[src/rtl/alu_pkg.sv]
// Shared ALU definitions: op-code encoding and the packed result record
// carried through the result FIFO.
package alu_pkg;

   localparam int DATA_W = 32;

   typedef enum logic [2:0] {
      OP_AND = 3'd0,
      OP_OR  = 3'd1,
      OP_XOR = 3'd2,
      OP_NOR = 3'd3,
      OP_ADD = 3'd4,
      OP_SUB = 3'd5,
      OP_SLT = 3'd6,
      OP_SLL = 3'd7
   } alu_op_e;

   typedef struct packed {
      logic [DATA_W-1:0] f;
      logic              zf;
      logic              of;
   } alu_res_t;

endpackage

[src/rtl/alu_stream_if.sv]
// Request/result bus of alu_stream; the slave modport is the ALU side.
interface alu_stream_if;
   import alu_pkg::*;

   // Valid/ready: a transfer happens on the rising edge where valid && ready;
   // the source holds its payload stable while valid=1 and ready=0.
   logic              in_valid;
   logic              in_ready;
   logic [2:0]        in_op;
   logic [DATA_W-1:0] in_a;
   logic [DATA_W-1:0] in_b;
   logic              out_valid;
   logic              out_ready;
   logic [DATA_W-1:0] out_f;
   logic              out_zf;
   logic              out_of;

   modport slave (
      input  in_valid, in_op, in_a, in_b, out_ready,
      output in_ready, out_valid, out_f, out_zf, out_of
   );

   modport master (
      output in_valid, in_op, in_a, in_b, out_ready,
      input  in_ready, out_valid, out_f, out_zf, out_of
   );

endinterface

[src/rtl/alu_core.sv]
// Purely combinational 32-bit ALU: A, B, op -> F, zero flag, signed overflow.
module alu_core
   import alu_pkg::*;
(
   input  logic [DATA_W-1:0] a,
   input  logic [DATA_W-1:0] b,
   input  alu_op_e           op,
   output logic [DATA_W-1:0] f,
   output logic              zf,
   output logic              of
);

   localparam int SH_W = $clog2(DATA_W);

   // One extra bit keeps the carry (add) or borrow (sub) out of the MSB.
   logic [DATA_W:0] wide;

   always_comb begin
      f    = '0;
      of   = 1'b0;
      wide = '0;
      case (op)
         OP_AND: f = a & b;
         OP_OR:  f = a | b;
         OP_XOR: f = a ^ b;
         OP_NOR: f = ~(a | b);
         OP_ADD: begin
            wide = {1'b0, a} + {1'b0, b};
            f    = wide[DATA_W-1:0];
            of   = a[DATA_W-1] ^ b[DATA_W-1] ^ wide[DATA_W-1] ^ wide[DATA_W];
         end
         OP_SUB: begin
            wide = {1'b0, a} - {1'b0, b};
            f    = wide[DATA_W-1:0];
            of   = a[DATA_W-1] ^ b[DATA_W-1] ^ wide[DATA_W-1] ^ wide[DATA_W];
         end
         OP_SLT: f = {{(DATA_W-1){1'b0}}, (a < b)};
         OP_SLL: f = (a >= DATA_W) ? '0 : (b << a[SH_W-1:0]);
         default: f = '0;
      endcase
   end

   assign zf = (f == '0);

endmodule

[src/rtl/alu_stream.sv]
// Streaming ALU: each accepted request is evaluated and queued in a small
// result FIFO; accepted-op and overflow counters saturate and clear on cnt_clr.
module alu_stream
   import alu_pkg::*;
#(
   parameter int DEPTH = 2,
   parameter int CNT_W = 16
) (
   input  logic             clk,
   input  logic             rst,
   alu_stream_if.slave      bus,
   input  logic             cnt_clr,
   output logic [CNT_W-1:0] op_cnt,
   output logic [CNT_W-1:0] ovf_cnt
);

   localparam int PTR_W = $clog2(DEPTH);
   localparam int OCC_W = $clog2(DEPTH + 1);
   localparam logic [OCC_W-1:0] OCC_FULL = OCC_W'(DEPTH);

   alu_res_t          mem_q [DEPTH];
   alu_res_t          mem_d [DEPTH];
   logic [PTR_W-1:0]  wr_ptr_q, wr_ptr_d;
   logic [PTR_W-1:0]  rd_ptr_q, rd_ptr_d;
   logic [OCC_W-1:0]  occ_q, occ_d;
   logic              in_ready_q, in_ready_d;
   logic [CNT_W-1:0]  op_cnt_q, op_cnt_d;
   logic [CNT_W-1:0]  ovf_cnt_q, ovf_cnt_d;

   logic [DATA_W-1:0] core_f;
   logic              core_zf, core_of;
   alu_res_t          res, head;
   logic              push, pop, out_valid;

   alu_core u_core (
      .a  (bus.in_a),
      .b  (bus.in_b),
      .op (alu_op_e'(bus.in_op)),
      .f  (core_f),
      .zf (core_zf),
      .of (core_of)
   );

   assign res       = '{f: core_f, zf: core_zf, of: core_of};
   assign out_valid = (occ_q != '0);
   assign push      = bus.in_valid && in_ready_q;
   assign pop       = out_valid && bus.out_ready;

   always_comb begin
      mem_d     = mem_q;
      wr_ptr_d  = wr_ptr_q;
      rd_ptr_d  = rd_ptr_q;
      occ_d     = occ_q;
      op_cnt_d  = op_cnt_q;
      ovf_cnt_d = ovf_cnt_q;
      if (push) begin
         mem_d[wr_ptr_q] = res;
         wr_ptr_d        = wr_ptr_q + PTR_W'(1);
      end
      if (pop) begin
         rd_ptr_d = rd_ptr_q + PTR_W'(1);
      end
      case ({push, pop})
         2'b10:   occ_d = occ_q + OCC_W'(1);
         2'b01:   occ_d = occ_q - OCC_W'(1);
         default: occ_d = occ_q;
      endcase
      // Registered ready: depends only on next occupancy, never on out_ready combinationally.
      in_ready_d = (occ_d != OCC_FULL);
      if (cnt_clr) begin
         op_cnt_d  = '0;
         ovf_cnt_d = '0;
      end else if (push) begin
         if (op_cnt_q != '1) op_cnt_d = op_cnt_q + CNT_W'(1);
         if (core_of && (ovf_cnt_q != '1)) ovf_cnt_d = ovf_cnt_q + CNT_W'(1);
      end
   end

   always_ff @(posedge clk) begin
      if (rst) begin
         wr_ptr_q   <= '0;
         rd_ptr_q   <= '0;
         occ_q      <= '0;
         in_ready_q <= 1'b1;
         op_cnt_q   <= '0;
         ovf_cnt_q  <= '0;
      end else begin
         wr_ptr_q   <= wr_ptr_d;
         rd_ptr_q   <= rd_ptr_d;
         occ_q      <= occ_d;
         in_ready_q <= in_ready_d;
         op_cnt_q   <= op_cnt_d;
         ovf_cnt_q  <= ovf_cnt_d;
      end
   end

   // Storage needs no reset: outputs are masked to zero while the FIFO is empty.
   always_ff @(posedge clk) begin
      mem_q <= mem_d;
   end

   assign head          = mem_q[rd_ptr_q];
   assign bus.in_ready  = in_ready_q;
   assign bus.out_valid = out_valid;
   assign bus.out_f     = out_valid ? head.f  : '0;
   assign bus.out_zf    = out_valid ? head.zf : 1'b0;
   assign bus.out_of    = out_valid ? head.of : 1'b0;
   assign op_cnt        = op_cnt_q;
   assign ovf_cnt       = ovf_cnt_q;

endmodule

[src/flat_wrapper.sv]
// flat-port wrapper written by rule: the top's interface ports become plain ports
module alu_stream_flat import alu_pkg::*;
#(
   parameter int DEPTH = 2,
   parameter int CNT_W = 16
)
  (clk, rst, cnt_clr, op_cnt, ovf_cnt, bus_in_valid, bus_in_op, bus_in_a, bus_in_b, bus_out_ready, bus_in_ready, bus_out_valid, bus_out_f, bus_out_zf, bus_out_of);
  alu_stream_if bus_i ();
  input  logic clk;
  input  logic rst;
  input  logic cnt_clr;
  output logic [CNT_W-1:0] op_cnt;
  output logic [CNT_W-1:0] ovf_cnt;
  input wire logic [$bits(bus_i.in_valid)-1:0] bus_in_valid;
  input wire logic [$bits(bus_i.in_op)-1:0] bus_in_op;
  input wire logic [$bits(bus_i.in_a)-1:0] bus_in_a;
  input wire logic [$bits(bus_i.in_b)-1:0] bus_in_b;
  input wire logic [$bits(bus_i.out_ready)-1:0] bus_out_ready;
  output wire logic [$bits(bus_i.in_ready)-1:0] bus_in_ready;
  output wire logic [$bits(bus_i.out_valid)-1:0] bus_out_valid;
  output wire logic [$bits(bus_i.out_f)-1:0] bus_out_f;
  output wire logic [$bits(bus_i.out_zf)-1:0] bus_out_zf;
  output wire logic [$bits(bus_i.out_of)-1:0] bus_out_of;
  assign bus_i.in_valid = bus_in_valid;
  assign bus_i.in_op = bus_in_op;
  assign bus_i.in_a = bus_in_a;
  assign bus_i.in_b = bus_in_b;
  assign bus_i.out_ready = bus_out_ready;
  assign bus_in_ready = bus_i.in_ready;
  assign bus_out_valid = bus_i.out_valid;
  assign bus_out_f = bus_i.out_f;
  assign bus_out_zf = bus_i.out_zf;
  assign bus_out_of = bus_i.out_of;
  alu_stream #(.DEPTH(DEPTH), .CNT_W(CNT_W)) u_core (.clk(clk), .rst(rst), .bus(bus_i), .cnt_clr(cnt_clr), .op_cnt(op_cnt), .ovf_cnt(ovf_cnt));
endmodule
[config.mk]
export PLATFORM = ihp-sg13g2
export DESIGN_NAME = alu_stream_flat
export DESIGN_NICKNAME = d
export VERILOG_FILES = /design/src/rtl/alu_pkg.sv /design/src/rtl/alu_stream_if.sv /design/src/rtl/alu_core.sv /design/src/rtl/alu_stream.sv /design/src/flat_wrapper.sv
export SDC_FILE = /design/constraint.sdc
export NUM_CORES = 1
export LEC_CHECK = 0
export ABC_AREA = 1
export BUFFER_PORTS_ARGS = -buffer_cell sg13g2_buf_4
export CAP_MARGIN = 20
export CORE_MARGIN = 20
export CORE_UTILIZATION = 62
export DETAILED_ROUTE_END_ITERATION = 8
export PLACE_DENSITY_LB_ADDON = 0.3
export SYNTH_ARGS = -nofsm -noshare
export SYNTH_HDL_FRONTEND = slang
export SYNTH_SLANG_ARGS = --single-unit
[constraint.sdc]
create_clock -name clk -period 3.1 [get_ports clk]
set_input_delay 0 -clock clk [delete_from_list [all_inputs] [get_ports clk]]
set_output_delay 0 -clock clk [all_outputs]
set_load 0.05 [all_outputs]
==> results of run 1 <==
## metrics by stage
| stage | hold slack [ps] | instance area [um2] | power (W) | utilization | std cells |
|---|---|---|---|---|---|
| 4_1_cts | 56.3 | 22900 | 0.00556 | 0.715 | 2002 |
| 5_1_grt | 72.8 | 22900 | 0.00580 | 0.715 | 2002 |
| 3_3_place_gp | 162 | 22000 | 0.00432 | 0.689 | 1975 |
| 2_1_floorplan | 159 | 20900 | 0.00377 | - | 1868 |
| 3_5_place_dp | 162 | 22000 | 0.00437 | 0.689 | 1975 |
| 6_report | 69.1 | 22900 | 0.00556 | 0.715 | 2002 |
## placed cells by master, fill, tap and decap left out
cell and n:
nor2_2 21, nand3b_1 2, or2_1 1, a22oi_1 24, nand2_2 77, tiehi 105
a221oi_1 40, nor3_1 31, a21oi_1 154, and2_1 7, nand2b_1 38, nor2_1 238
nand2b_2 4, or3_1 1, nor2b_1 33, buf_8 1, inv_1 189, nor3_2 2
mux2_1 28, inv_4 7, o21ai_1 172, nor2b_2 2, mux2_2 3, inv_16 2
nand2_1 253, nand4_1 14, dfrbpq_1 105, nand3_1 95, buf_16 16, inv_2 21
nor4_1 19, a21oi_2 5, a21o_1 16, xor2_1 1, dlygate4sd3_1 3, buf_1 104
buf_4 139, and3_1 5, xnor2_1 24
## layout make-up
type                            count  area, um2  share of cell area
Clock buffer                       17        749              0.0328
Clock inverter                      7       38.1             0.00167
Inverter                          212       1290              0.0563
Multi-Input combinational cell   1310      12100               0.528
Sequential cell                   105       5140               0.225
Tie cell                          105        762              0.0333
Timing Repair Buffer              246       2820               0.123
## worst max path at each step
stage | startpoint | end | slack (ps)
final | bus_in_a[1] | u_core.mem_q[35] | 450
after global routing | bus_in_a[1] | u_core.mem_q[35] | 220
after CTS | bus_in_a[1] | u_core.mem_q[35] | 510
after detailed placement | bus_in_a[1] | u_core.ovf_cnt[14] | 210
after global placement | bus_in_op[2] | u_core.mem_q[1] | 350
after floorplan | bus_in_a[1] | u_core.ovf_cnt[14] | 740
## cells by family (layout without fill, tap and decap cells)
kind of cell	after synthesis	count (layout)	synth area share
and+or+nand+nor	843	843	0.350
xor gates and xnor gates	25	25	0.0180
other	1	105	0.000360
AOI/OAI and AO/OA	411	411	0.202
buffers and inverters	348	482	0.147
DFF	105	105	0.255
muxes	31	31	0.0281
## worst max-delay path, delay by kind of cell
family          cells  cell delay [ps]
buf+inv             1               90
simple gates       36             2370
compound gates      2              190
xor+xnor            1              130
## metal layers
metal	up-vias	track usage	share of wire
Metal1	6210	-	-
Metal2	5634	0.340	0.46
Metal3	688	0.216	0.44
Metal4	26	0.0111	0.093
Metal5	-	0	0.0022
## sequential cells by signal, summed over array words and instances, names as in the netlist
| signal | cells |
|---|---|
| u_core.wr_ptr_q | 1 |
| u_core.mem_q | 68 |
| u_core.ovf_cnt | 16 |
| u_core.rd_ptr_q | 1 |
| u_core.bus.in_ready | 1 |
| u_core.op_cnt | 16 |
| u_core.occ_q | 2 |
## power breakdown
part / internal (W) / switching [W]
Sequential: 0.00232 / 0.000113
Combinational: 0.000680 / 0.00128
Clock: 0.000779 / 0.000390
Total: 0.00378 / 0.00178
==> results.md, run 1 <==
- Status: complete, but fails checks
- Violated checks: max-fanout violations
- Die area: 48600 um2
- Port bufs: 139
- Synthesized area per cell: 11.4 um2
- Maximum clock rate: 377 MHz
- Pre-CTS setup slack: 208 ps
- Vias in the first global route: 11.8k
- Min Tclk post-route: 2650 ps
- Initial DRC Count: 870
- WL/cell: 25.5 um
- Post-route ant nets: 0
- Vias per inst: 6.27
- Crit path kind: primary input to flop
- Worst R2R Setup Slack: 710 ps
- Final hold violations: 0
- Max Transition Viols Final: 0
- Row count: 47
- ANT cells: 0
- Area grow syn2layout: 13.3%
- Chip height: 220 um
- Metal4 Wirelength: 4740 um
- Min-Delay Path Class: primary input to flop
- Hold Path Stages: 5
- Layout cell share with drive strength beyond 1: 0.150
- Post-synthesis cell count: 1764
- Clk buf depth: 2
- Tap cells: 0
- RR Endpoint: u_core.ovf_cnt[1]
- Initial antenna violation count: 0
- Largest net degree at the start of global routing: 17
- Sink Count: 105
- Critical path arrival: 2830 ps
- Clock latency at the later pin of the worst-skew pair: 300 ps
- H-tree Lvls: 4
- Synth Warn #: 1
- Total I/O pin count: 140
- Setup TNS Final: 0 ps
- Max incr delay on CP: 130 ps
- Top cell by count, worst path: nand2_2
- Hold-fix buffers, CTS: 3
- VDD IR max: 4.36 mV
- CP Data Required Time: 3280 ps
- Max-Cap Viols: 0
- CTS tree: done
- Final net count: 2069
- Register bit total from synthesis: 105
- Reg clk slew, reported paths: 30 ps
- Yosys top cell by area: dfrbpq_1
- Post-route DRC: 0
- Setup Buffers After CTS: 0
- Pin slew with the least headroom to its limit: 561 ps
- CTS Buf Count: 17
- Core area: 32000 um2
- Final WL: 51100 um
- Worst-path fanout max: 5
- CP endpoint kind: flop
- Final Cycle Share: 0.856
- Total track usage: 0.138
- Metal2 WL: 23600 um
- Critical path's slowest cell: xnor2_1
- Grt ovf: 0
- Starting density of the core: 0.631
- Pwr/cell area: 243 nW/um2
- Root Buffer: buf_8
- Metal3 Wirelength: 22600 um
- Most common cell in the synthesized netlist: nand2_1
- Leak pwr: 702 nW
- Max-fanout violation count: 1
- Crit start category: primary input
- Layout filler cell count: 1628
- Routability cong.: 0.698
- Most area-consuming cells after synthesis: dfrbpq_1 (25%), nand2_1 (9.1%), nor2_1 (8.6%), o21ai_1 (7.7%), a21oi_1 (6.9%)
- Post-DP HPWL: 42600 um
- Cts repair resizes: 0
- Routed via count: 12.6k
- Setup Viol. Count Final: 0
- Post-route setup slack: 448 ps
- Mapped Area: 20200 um2
- Sequential fraction of the synthesis area: 0.255
- Yosys top cell area share: 0.255
- Sink of the worst hold path: u_core.occ_q[0]
- Worst R2R Path Depth: 23
- Main synth FF type: dfrbpq_1
- First-pass GRT wire length: 78000 um
- Hold_sp: bus_in_valid
- Worst Skew: 3.47 ps
- RSZ-0062 raised after global routing: false
- Reg2reg start: u_core.ovf_cnt[1]
- First drt pass iteration count: 5
- Chip Width: 220 um
- Worst slew margin: 0.776
- Synth top cells by count: nand2_1 (253), nor2_1 (238), inv_1 (182)
- Synth cell types: 39
Power figures use the tool's default switching activity.
==> run 2, diff against run 1 <==
--- a/config.mk
+++ b/config.mk
@@ -6,7 +6,7 @@
 export NUM_CORES = 1
 export LEC_CHECK = 0
 export ABC_AREA = 1
-export BUFFER_PORTS_ARGS = -buffer_cell sg13g2_buf_4
+export BUFFER_PORTS_ARGS = -buffer_cell sg13g2_buf_2
 export CAP_MARGIN = 20
 export CORE_MARGIN = 20
 export CORE_UTILIZATION = 62
==> run 2 against run 1 <==
The flow still finishes with violations (max-fanout violations). Design area down 3.2%. Clock-buffer cell count unchanged. First-iteration DRC count up 23%. Clock skew up 3.5 ps.
==> results.md, run 2 (synthesis results as in run 1) <==
- WL/cell: 25.1 um (-1.8%)
- Vias in the first global route: 11.9k (+1.1%)
- Total I/O pin count: 140 (unchanged)
- CP endpoint kind: flop
- Layout cell share with drive strength beyond 1: 0.150 (+0.000200)
- VDD IR max: 4.14 mV (-5.0%)
- Setup Buffers After CTS: 0 (unchanged)
- RSZ-0062 raised after global routing: false
- Post-route setup slack: 367 ps (-80.9 ps)
- Max-fanout violation count: 1 (unchanged)
- Post-route DRC: 0 (unchanged)
- Min-Delay Path Class: primary input to flop
- Tap cells: 0 (unchanged)
- Final Cycle Share: 0.882 (+0.0261)
- Initial antenna violation count: 0 (unchanged)
- Largest register by flop count: u_core.mem_q
- Metal3 Wirelength: 22600 um (-0.26%)
- ANT cells: 0 (unchanged)
- Critical path's slowest cell: buf_1
- CTS Buf Count: 17 (unchanged)
- Most frequent cells in the layout: nand2_1 (253), nor2_1 (238), inv_1 (189)
- Setup TNS Final: 0 ps (unchanged)
- Max reg flops: 68 (unchanged)
- Die area: 48600 um2 (unchanged)
- Post-DP HPWL: 42300 um (-0.78%)
- Final net count: 2073 (+0.19%)
- Storage element area: 5140 um2 (unchanged)
- Most common cell after layout, fill and taps aside: nand2_1
- Min Tclk post-route: 2730 ps (+80.9 ps)
- Clk buf depth: 2 (unchanged)
- Worst Skew: 6.94 ps (+3.47 ps)
- Maximum clock rate: 366 MHz (-3.0%)
- Metal4 Wirelength: 4510 um (-4.9%)
- Core area: 32000 um2 (unchanged)
- Pin slew with the least headroom to its limit: 549 ps (-11.5 ps)
- Port bufs: 139 (unchanged)
- Largest net degree at the start of global routing: 17 (unchanged)
- Chip height: 220 um (unchanged)
- First-pass GRT wire length: 77200 um (-0.98%)
- Cts repair resizes: 0 (unchanged)
- Max Transition Viols Final: 0 (unchanged)
- Design area: 22100 um2 (-3.2%)
- First drt pass iteration count: 5 (unchanged)
- Row count: 47 (unchanged)
- Sink Count: 105 (unchanged)
- Critical path arrival: 2910 ps (+80 ps)
- Crit start category: primary input
- Final hold violations: 0 (unchanged)
- Grt ovf: 0 (unchanged)
- Max-Cap Viols: 0 (unchanged)
- Clock latency at the later pin of the worst-skew pair: 300 ps (about the same)
- Layout filler cell count: 1719 (+5.6%)
- Crit path kind: primary input to flop
- Top cell by count, worst path: nand2_2
- Post-route ant nets: 0 (unchanged)
- Pre-CTS setup slack: 156 ps (-52.1 ps)
- Starting density of the core: 0.631 (unchanged)
- Multi-input gate area: 12100 um2 (unchanged)
- Chip Width: 220 um (unchanged)
- Reg clk slew, reported paths: 30 ps (about the same)
- CTS tree: done
- Leak pwr: 717 nW (+2.1%)
- Routed via count: 12.5k (-0.45%)
- Pwr/cell area: 246 nW/um2 (+1.1%)
- Setup Viol. Count Final: 0 (unchanged)
- Cell Area, Placed: 21300 um2 (-3.3%)
- H-tree Lvls: 4 (unchanged)
- Area grow syn2layout: 9.67%
- Violated checks: max-fanout violations
- CP Data Required Time: 3280 ps (about the same)
- Initial DRC Count: 1073 (+23%)
- Status: complete, but fails checks
- Final WL: 50300 um (-1.6%)
- Worst slew margin: 0.781 (+0.00459)
- Routability cong.: 0.663 (-5.0%)
- Max incr delay on CP: 170 ps (+40 ps)
- Worst-path fanout max: 8 (+3)
- Metal2 WL: 23100 um (-2.2%)
- Root Buffer: buf_8
- Total track usage: 0.135 (-0.00277)
- Vias per inst: 6.23 (-0.64%)
run 2: final timing paths:
path                                     endpoint         startpoint  cells past startpoint  slack, ps
worst min-delay path              u_core.rd_ptr_q      bus_out_ready                      4         30
worst max-delay path            u_core.ovf_cnt[9]        bus_in_a[0]                     41        370
worst min register to register   u_core.mem_q[33]   u_core.mem_q[33]                      2        290
worst max register to register  u_core.ovf_cnt[1]  u_core.ovf_cnt[1]                     23        740
run 2: layout make-up:
cell class,instances,share of cell area
timing repair buffer,250,0.0942
inverter,212,0.0582
clock buffer,17,0.0338
clock inverter,7,0.00172
sequential,105,0.232
multi-input combinational,1310,0.545
tie,105,0.0344
run 2: stage by stage:
stage          cells  hold slack, ps  total power [W]   util
3_3_place_gp    1980             182          0.00420  0.667
2_1_floorplan   1868             159          0.00377      -
4_1_cts         2006            12.9          0.00543  0.692
5_1_grt         2006            20.9          0.00568  0.692
3_5_place_dp    1980             187          0.00426  0.667
6_report        2006            27.9          0.00544  0.692
run 2: power by group:
part / internal [W] / total (W) / switching, W
Combinational: 0.000575 / 0.00184 / 0.00127
Sequential: 0.00232 / 0.00243 / 0.000113
Clock: 0.000779 / 0.00117 / 0.000387
run 2: worst max-delay path, delay by kind of cell:
kind,cells,cell delay [ps]
AO/OA/AOI/OAI,2,190
buffers and inverters,5,600
multiplexers,1,170
AND/OR/NAND/NOR,33,1970
run 2: routing by layer:
layer | vias to the layer above | GRT usage | share of wire
Metal1 | 6226 | - | -
Metal2 | 5665 | 0.334 | 0.46
Metal3 | 597 | 0.213 | 0.45
Metal4 | 14 | 0.00767 | 0.090
Metal5 | - | 0 | 0.0021
run 2: repair_timing:
action,4_1_cts,5_1_grt
setup endpoints to repair,0,0
hold buffers,2,0
endpoints found under the hold margin,6,0
==> run 3, diff against run 2 <==
--- a/config.mk
+++ b/config.mk
@@ -8,8 +8,7 @@
 export ABC_AREA = 1
 export BUFFER_PORTS_ARGS = -buffer_cell sg13g2_buf_2
 export CAP_MARGIN = 20
-export CORE_MARGIN = 20
-export CORE_UTILIZATION = 62
+export CORE_UTILIZATION = 35
 export DETAILED_ROUTE_END_ITERATION = 8
 export PLACE_DENSITY_LB_ADDON = 0.3
 export SYNTH_ARGS = -nofsm -noshare
==> run 3 against run 2 <==
The run still ends with max-fanout violations unresolved. Via count fell by 3.3%. Hold slack gained 33 ps. Design area grew 0.20%. Cell count increased by 0.25%. Clock-buffer cell count did not move. Non-clock buffer count up 5.
==> results.md, run 3 (synthesis results as in run 1) <==
- Sequential cell fraction of total power: 0.443 (-0.004)
- Leak pwr: 2240 nW (+210%)
- Routability cong.: 0.570 (-14%)
- Comb power frac: 0.341 (+0.003)
- Cts repair resizes: 0 (unchanged)
- Final net count: 2078 (+0.24%)
- Sink of the worst hold path: u_core.occ_q[0]
- Critical path's slowest cell: nand3_1
- ANT cells: 0 (unchanged)
- Max-Cap Viols: 0 (unchanged)
- Worst R2R Setup Slack: 880 ps (+140 ps)
- Pre-CTS setup slack: 134 ps (-21.4 ps)
- Clock share of power: 0.216 (+0.002)
- Critical path arrival: 2820 ps (-90 ps)
- RSZ-0062 raised after global routing: false
- Root Buffer: buf_8
- Total track usage: 0.0921 (-0.0433)
- CP Buf/Inv Count: 3 (-2)
- Setup TNS Final: 0 ps (unchanged)
- Starting density of the core: 0.354 (-0.277)
- Layout filler cell count: 3852 (+120%)
- Area grow syn2layout: 9.89%
- Clock latency at the later pin of the worst-skew pair: 300 ps (about the same)
- Post-route setup slack: 463 ps (+95.7 ps)
- Max-fanout violation count: 1 (unchanged)
- Reg2reg start: u_core.ovf_cnt[1]
- Switching Share: 0.327 (+0.00253)
- H-tree Lvls: 4 (unchanged)
- Max incr delay on CP: 250 ps (+80 ps)
- Worst-path cell chain: buf_2, buf_1, o21ai_1, o21ai_1, nand2b_1, nor2_1, a21oi_1, nand3_1, or3_1, nor4_1, buf_1, nand3_1, nor3_1, nand2_1, nor3_1, nand3_1, nor2_1, nand3_1, nor3_1, nand2_1, nor3_2, nand3_1, nand2_1
- Post-route DRC: 0 (unchanged)
- Most common cell after layout, fill and taps aside: nand2_1
- Chip Width: 275 um (+25%)
- Hold Path Stages: 5 (+1)
- Status: complete, but fails checks
- Max reg flops: 68 (unchanged)
- Max Transition Viols Final: 0 (unchanged)
- NetSw: 0.00179 W (+1.3%)
- Total I/O pin count: 140 (unchanged)
- Int Pwr: 0.00368 W (about the same)
- Setup Viol. Count Final: 0 (unchanged)
- Post-DP HPWL: 45700 um (+8.1%)
- Initial DRC Count: 869 (-19%)
- Routed via count: 12.1k (-3.3%)
- Storage element area: 5140 um2 (unchanged)
- Post-route ant nets: 0 (unchanged)
- Maximum clock rate: 379 MHz (+3.6%)
- Vias per inst: 6.01 (-3.5%)
- Crit path kind: primary input to flop
- Worst-path fanout max: 8 (unchanged)
- Final WL: 53800 um (+6.9%)
- Final Cycle Share: 0.851 (-0.0309)
- Die area: 75700 um2 (+56%)
- First-pass GRT wire length: 81600 um (+5.7%)
- Hold WS: 60.7 ps (+32.7 ps)
- Metal4 Wirelength: 3140 um (-30%)
- Tap cells: 0 (unchanged)
- Core area: 57000 um2 (+78%)
- Sink Count: 105 (unchanged)
- Violated checks: max-fanout violations
- Total power: 0.00546 W (+0.48%)
- Largest net degree at the start of global routing: 17 (unchanged)
- Hold_sp: bus_in_valid
- Min-Delay Path Class: primary input to flop
- Multi-input gate area: 12100 um2 (unchanged)
- Final hold violations: 0 (unchanged)
- Min Tclk post-route: 2640 ps (-95.7 ps)
- CTS tree: done
- Initial antenna violation count: 0 (unchanged)
- Metal2 WL: 24100 um (+4.2%)
- Reg clk slew, reported paths: 30 ps (about the same)
- CTS Buf Count: 17 (unchanged)
- Worst slew margin: 0.799 (+0.0177)
- Largest register by flop count: u_core.mem_q
- Pin slew with the least headroom to its limit: 505 ps (-44.3 ps)
- Most frequent cells in the layout: nand2_1 (253), nor2_1 (238), inv_1 (189)
- CP top delay family: simple AND/OR/NAND/NOR gates
- Worst Skew: 12.7 ps (+5.75 ps)
- CP endpoint kind: flop
- Chip height: 275 um (+25%)
- Vias in the first global route: 12.1k (+1.4%)
- Row count: 63 (+34%)
- Port bufs: 139 (unchanged)
- RR Endpoint: u_core.ovf_cnt[5]
- Worst R2R Path Depth: 23 (unchanged)
- Metal3 Wirelength: 26500 um (+17%)
- Layout cell share with drive strength beyond 1: 0.149 (-0.000870)
- Clk buf depth: 2 (unchanged)
- Crit start category: primary input
- VDD IR max: 2.64 mV (-36%)
- Top cell by count, worst path: nand3_1
- Pwr/cell area: 246 nW/um2 (+0.28%)
- Grt ovf: 0 (unchanged)
- WL/cell: 26.7 um (+6.6%)
- First drt pass iteration count: 5 (unchanged)
- CP Data Required Time: 3280 ps (about the same)
run 3: cell count changes in the layout (fill, tap and decap cells not counted), sizes merged:
cell	previous run	this run
buf	265	269
dlygate4sd3	2	3
run 3: per-stage QoR:
stage	area [um2]	std cells	util
global route	22200	2011	0.389
global placement	21300	1984	0.374
detailed placement	21300	1984	0.374
floorplan	20900	1868	-
CTS	22200	2011	0.389
finish	22200	2011	0.389
run 3: how the worst max path moves through the flow:
stage	cells past startpoint	to	slack (ps)	startpoint
global placement	23	u_core.mem_q[35]	140	bus_in_a[0]
global route	23	u_core.mem_q[1]	110	bus_in_a[0]
floorplan	37	u_core.ovf_cnt[14]	740	bus_in_a[1]
detailed placement	23	u_core.mem_q[35]	130	bus_in_a[0]
finish	23	u_core.mem_q[35]	460	bus_in_a[0]
CTS	23	u_core.mem_q[35]	450	bus_in_a[0]
run 3: area by class of cell:
type / instances / share of cell area
Tie cell: 105 / 0.0344
Clock buffer: 17 / 0.0338
Inverter: 212 / 0.0581
Sequential cell: 105 / 0.232
Multi-Input combinational cell: 1310 / 0.544
Clock inverter: 7 / 0.00172
Timing Repair Buffer: 255 / 0.0960
run 3: repair_timing:
action / in CTS / in global routing
hold buffers: 3 / 0
setup buffers: 0 / 0
endpoints found under the setup margin: 0 / 0
endpoints found under the hold margin: 7 / 0
run 3: worst register-to-register path: stages, from the launching register on:
cell      delay [ps]
dfrbpq_1         220
nand2_1          100
nor2_1            90
nand2_1           80
inv_1             40
nand2_1           70
inv_1             40
nand2_1           60
inv_1             50
nand3_1          100
nor2_1           120
nand2_1           90
nor2b_1          100
nand2_1           90
nor2_1            90
nand2_1           80
nor3_1            90
nor2_1           120
buf_1            160
inv_4             70
nor2_1            40
nand2_1           50
nand2_1           60
a21oi_1           80
run 3: power by group through the flow:
stage,combinational [W],sequential (W),clock [W]
2_1_floorplan,0.00136,0.00241,0
3_3_place_gp,0.00184,0.00243,0
3_5_place_dp,0.00186,0.00244,0
4_1_cts,0.00188,0.00242,0.00120
5_1_grt,0.00206,0.00245,0.00125
6_report,0.00186,0.00242,0.00118
run 3: per-layer routing:
metal   track usage  share of wire  vias to the layer above
Metal2        0.203           0.45                     5463
Metal4      0.00582          0.058                        7
Metal5            0         0.0014                        -
Metal1            -              -                     6227
Metal3        0.163           0.49                      396
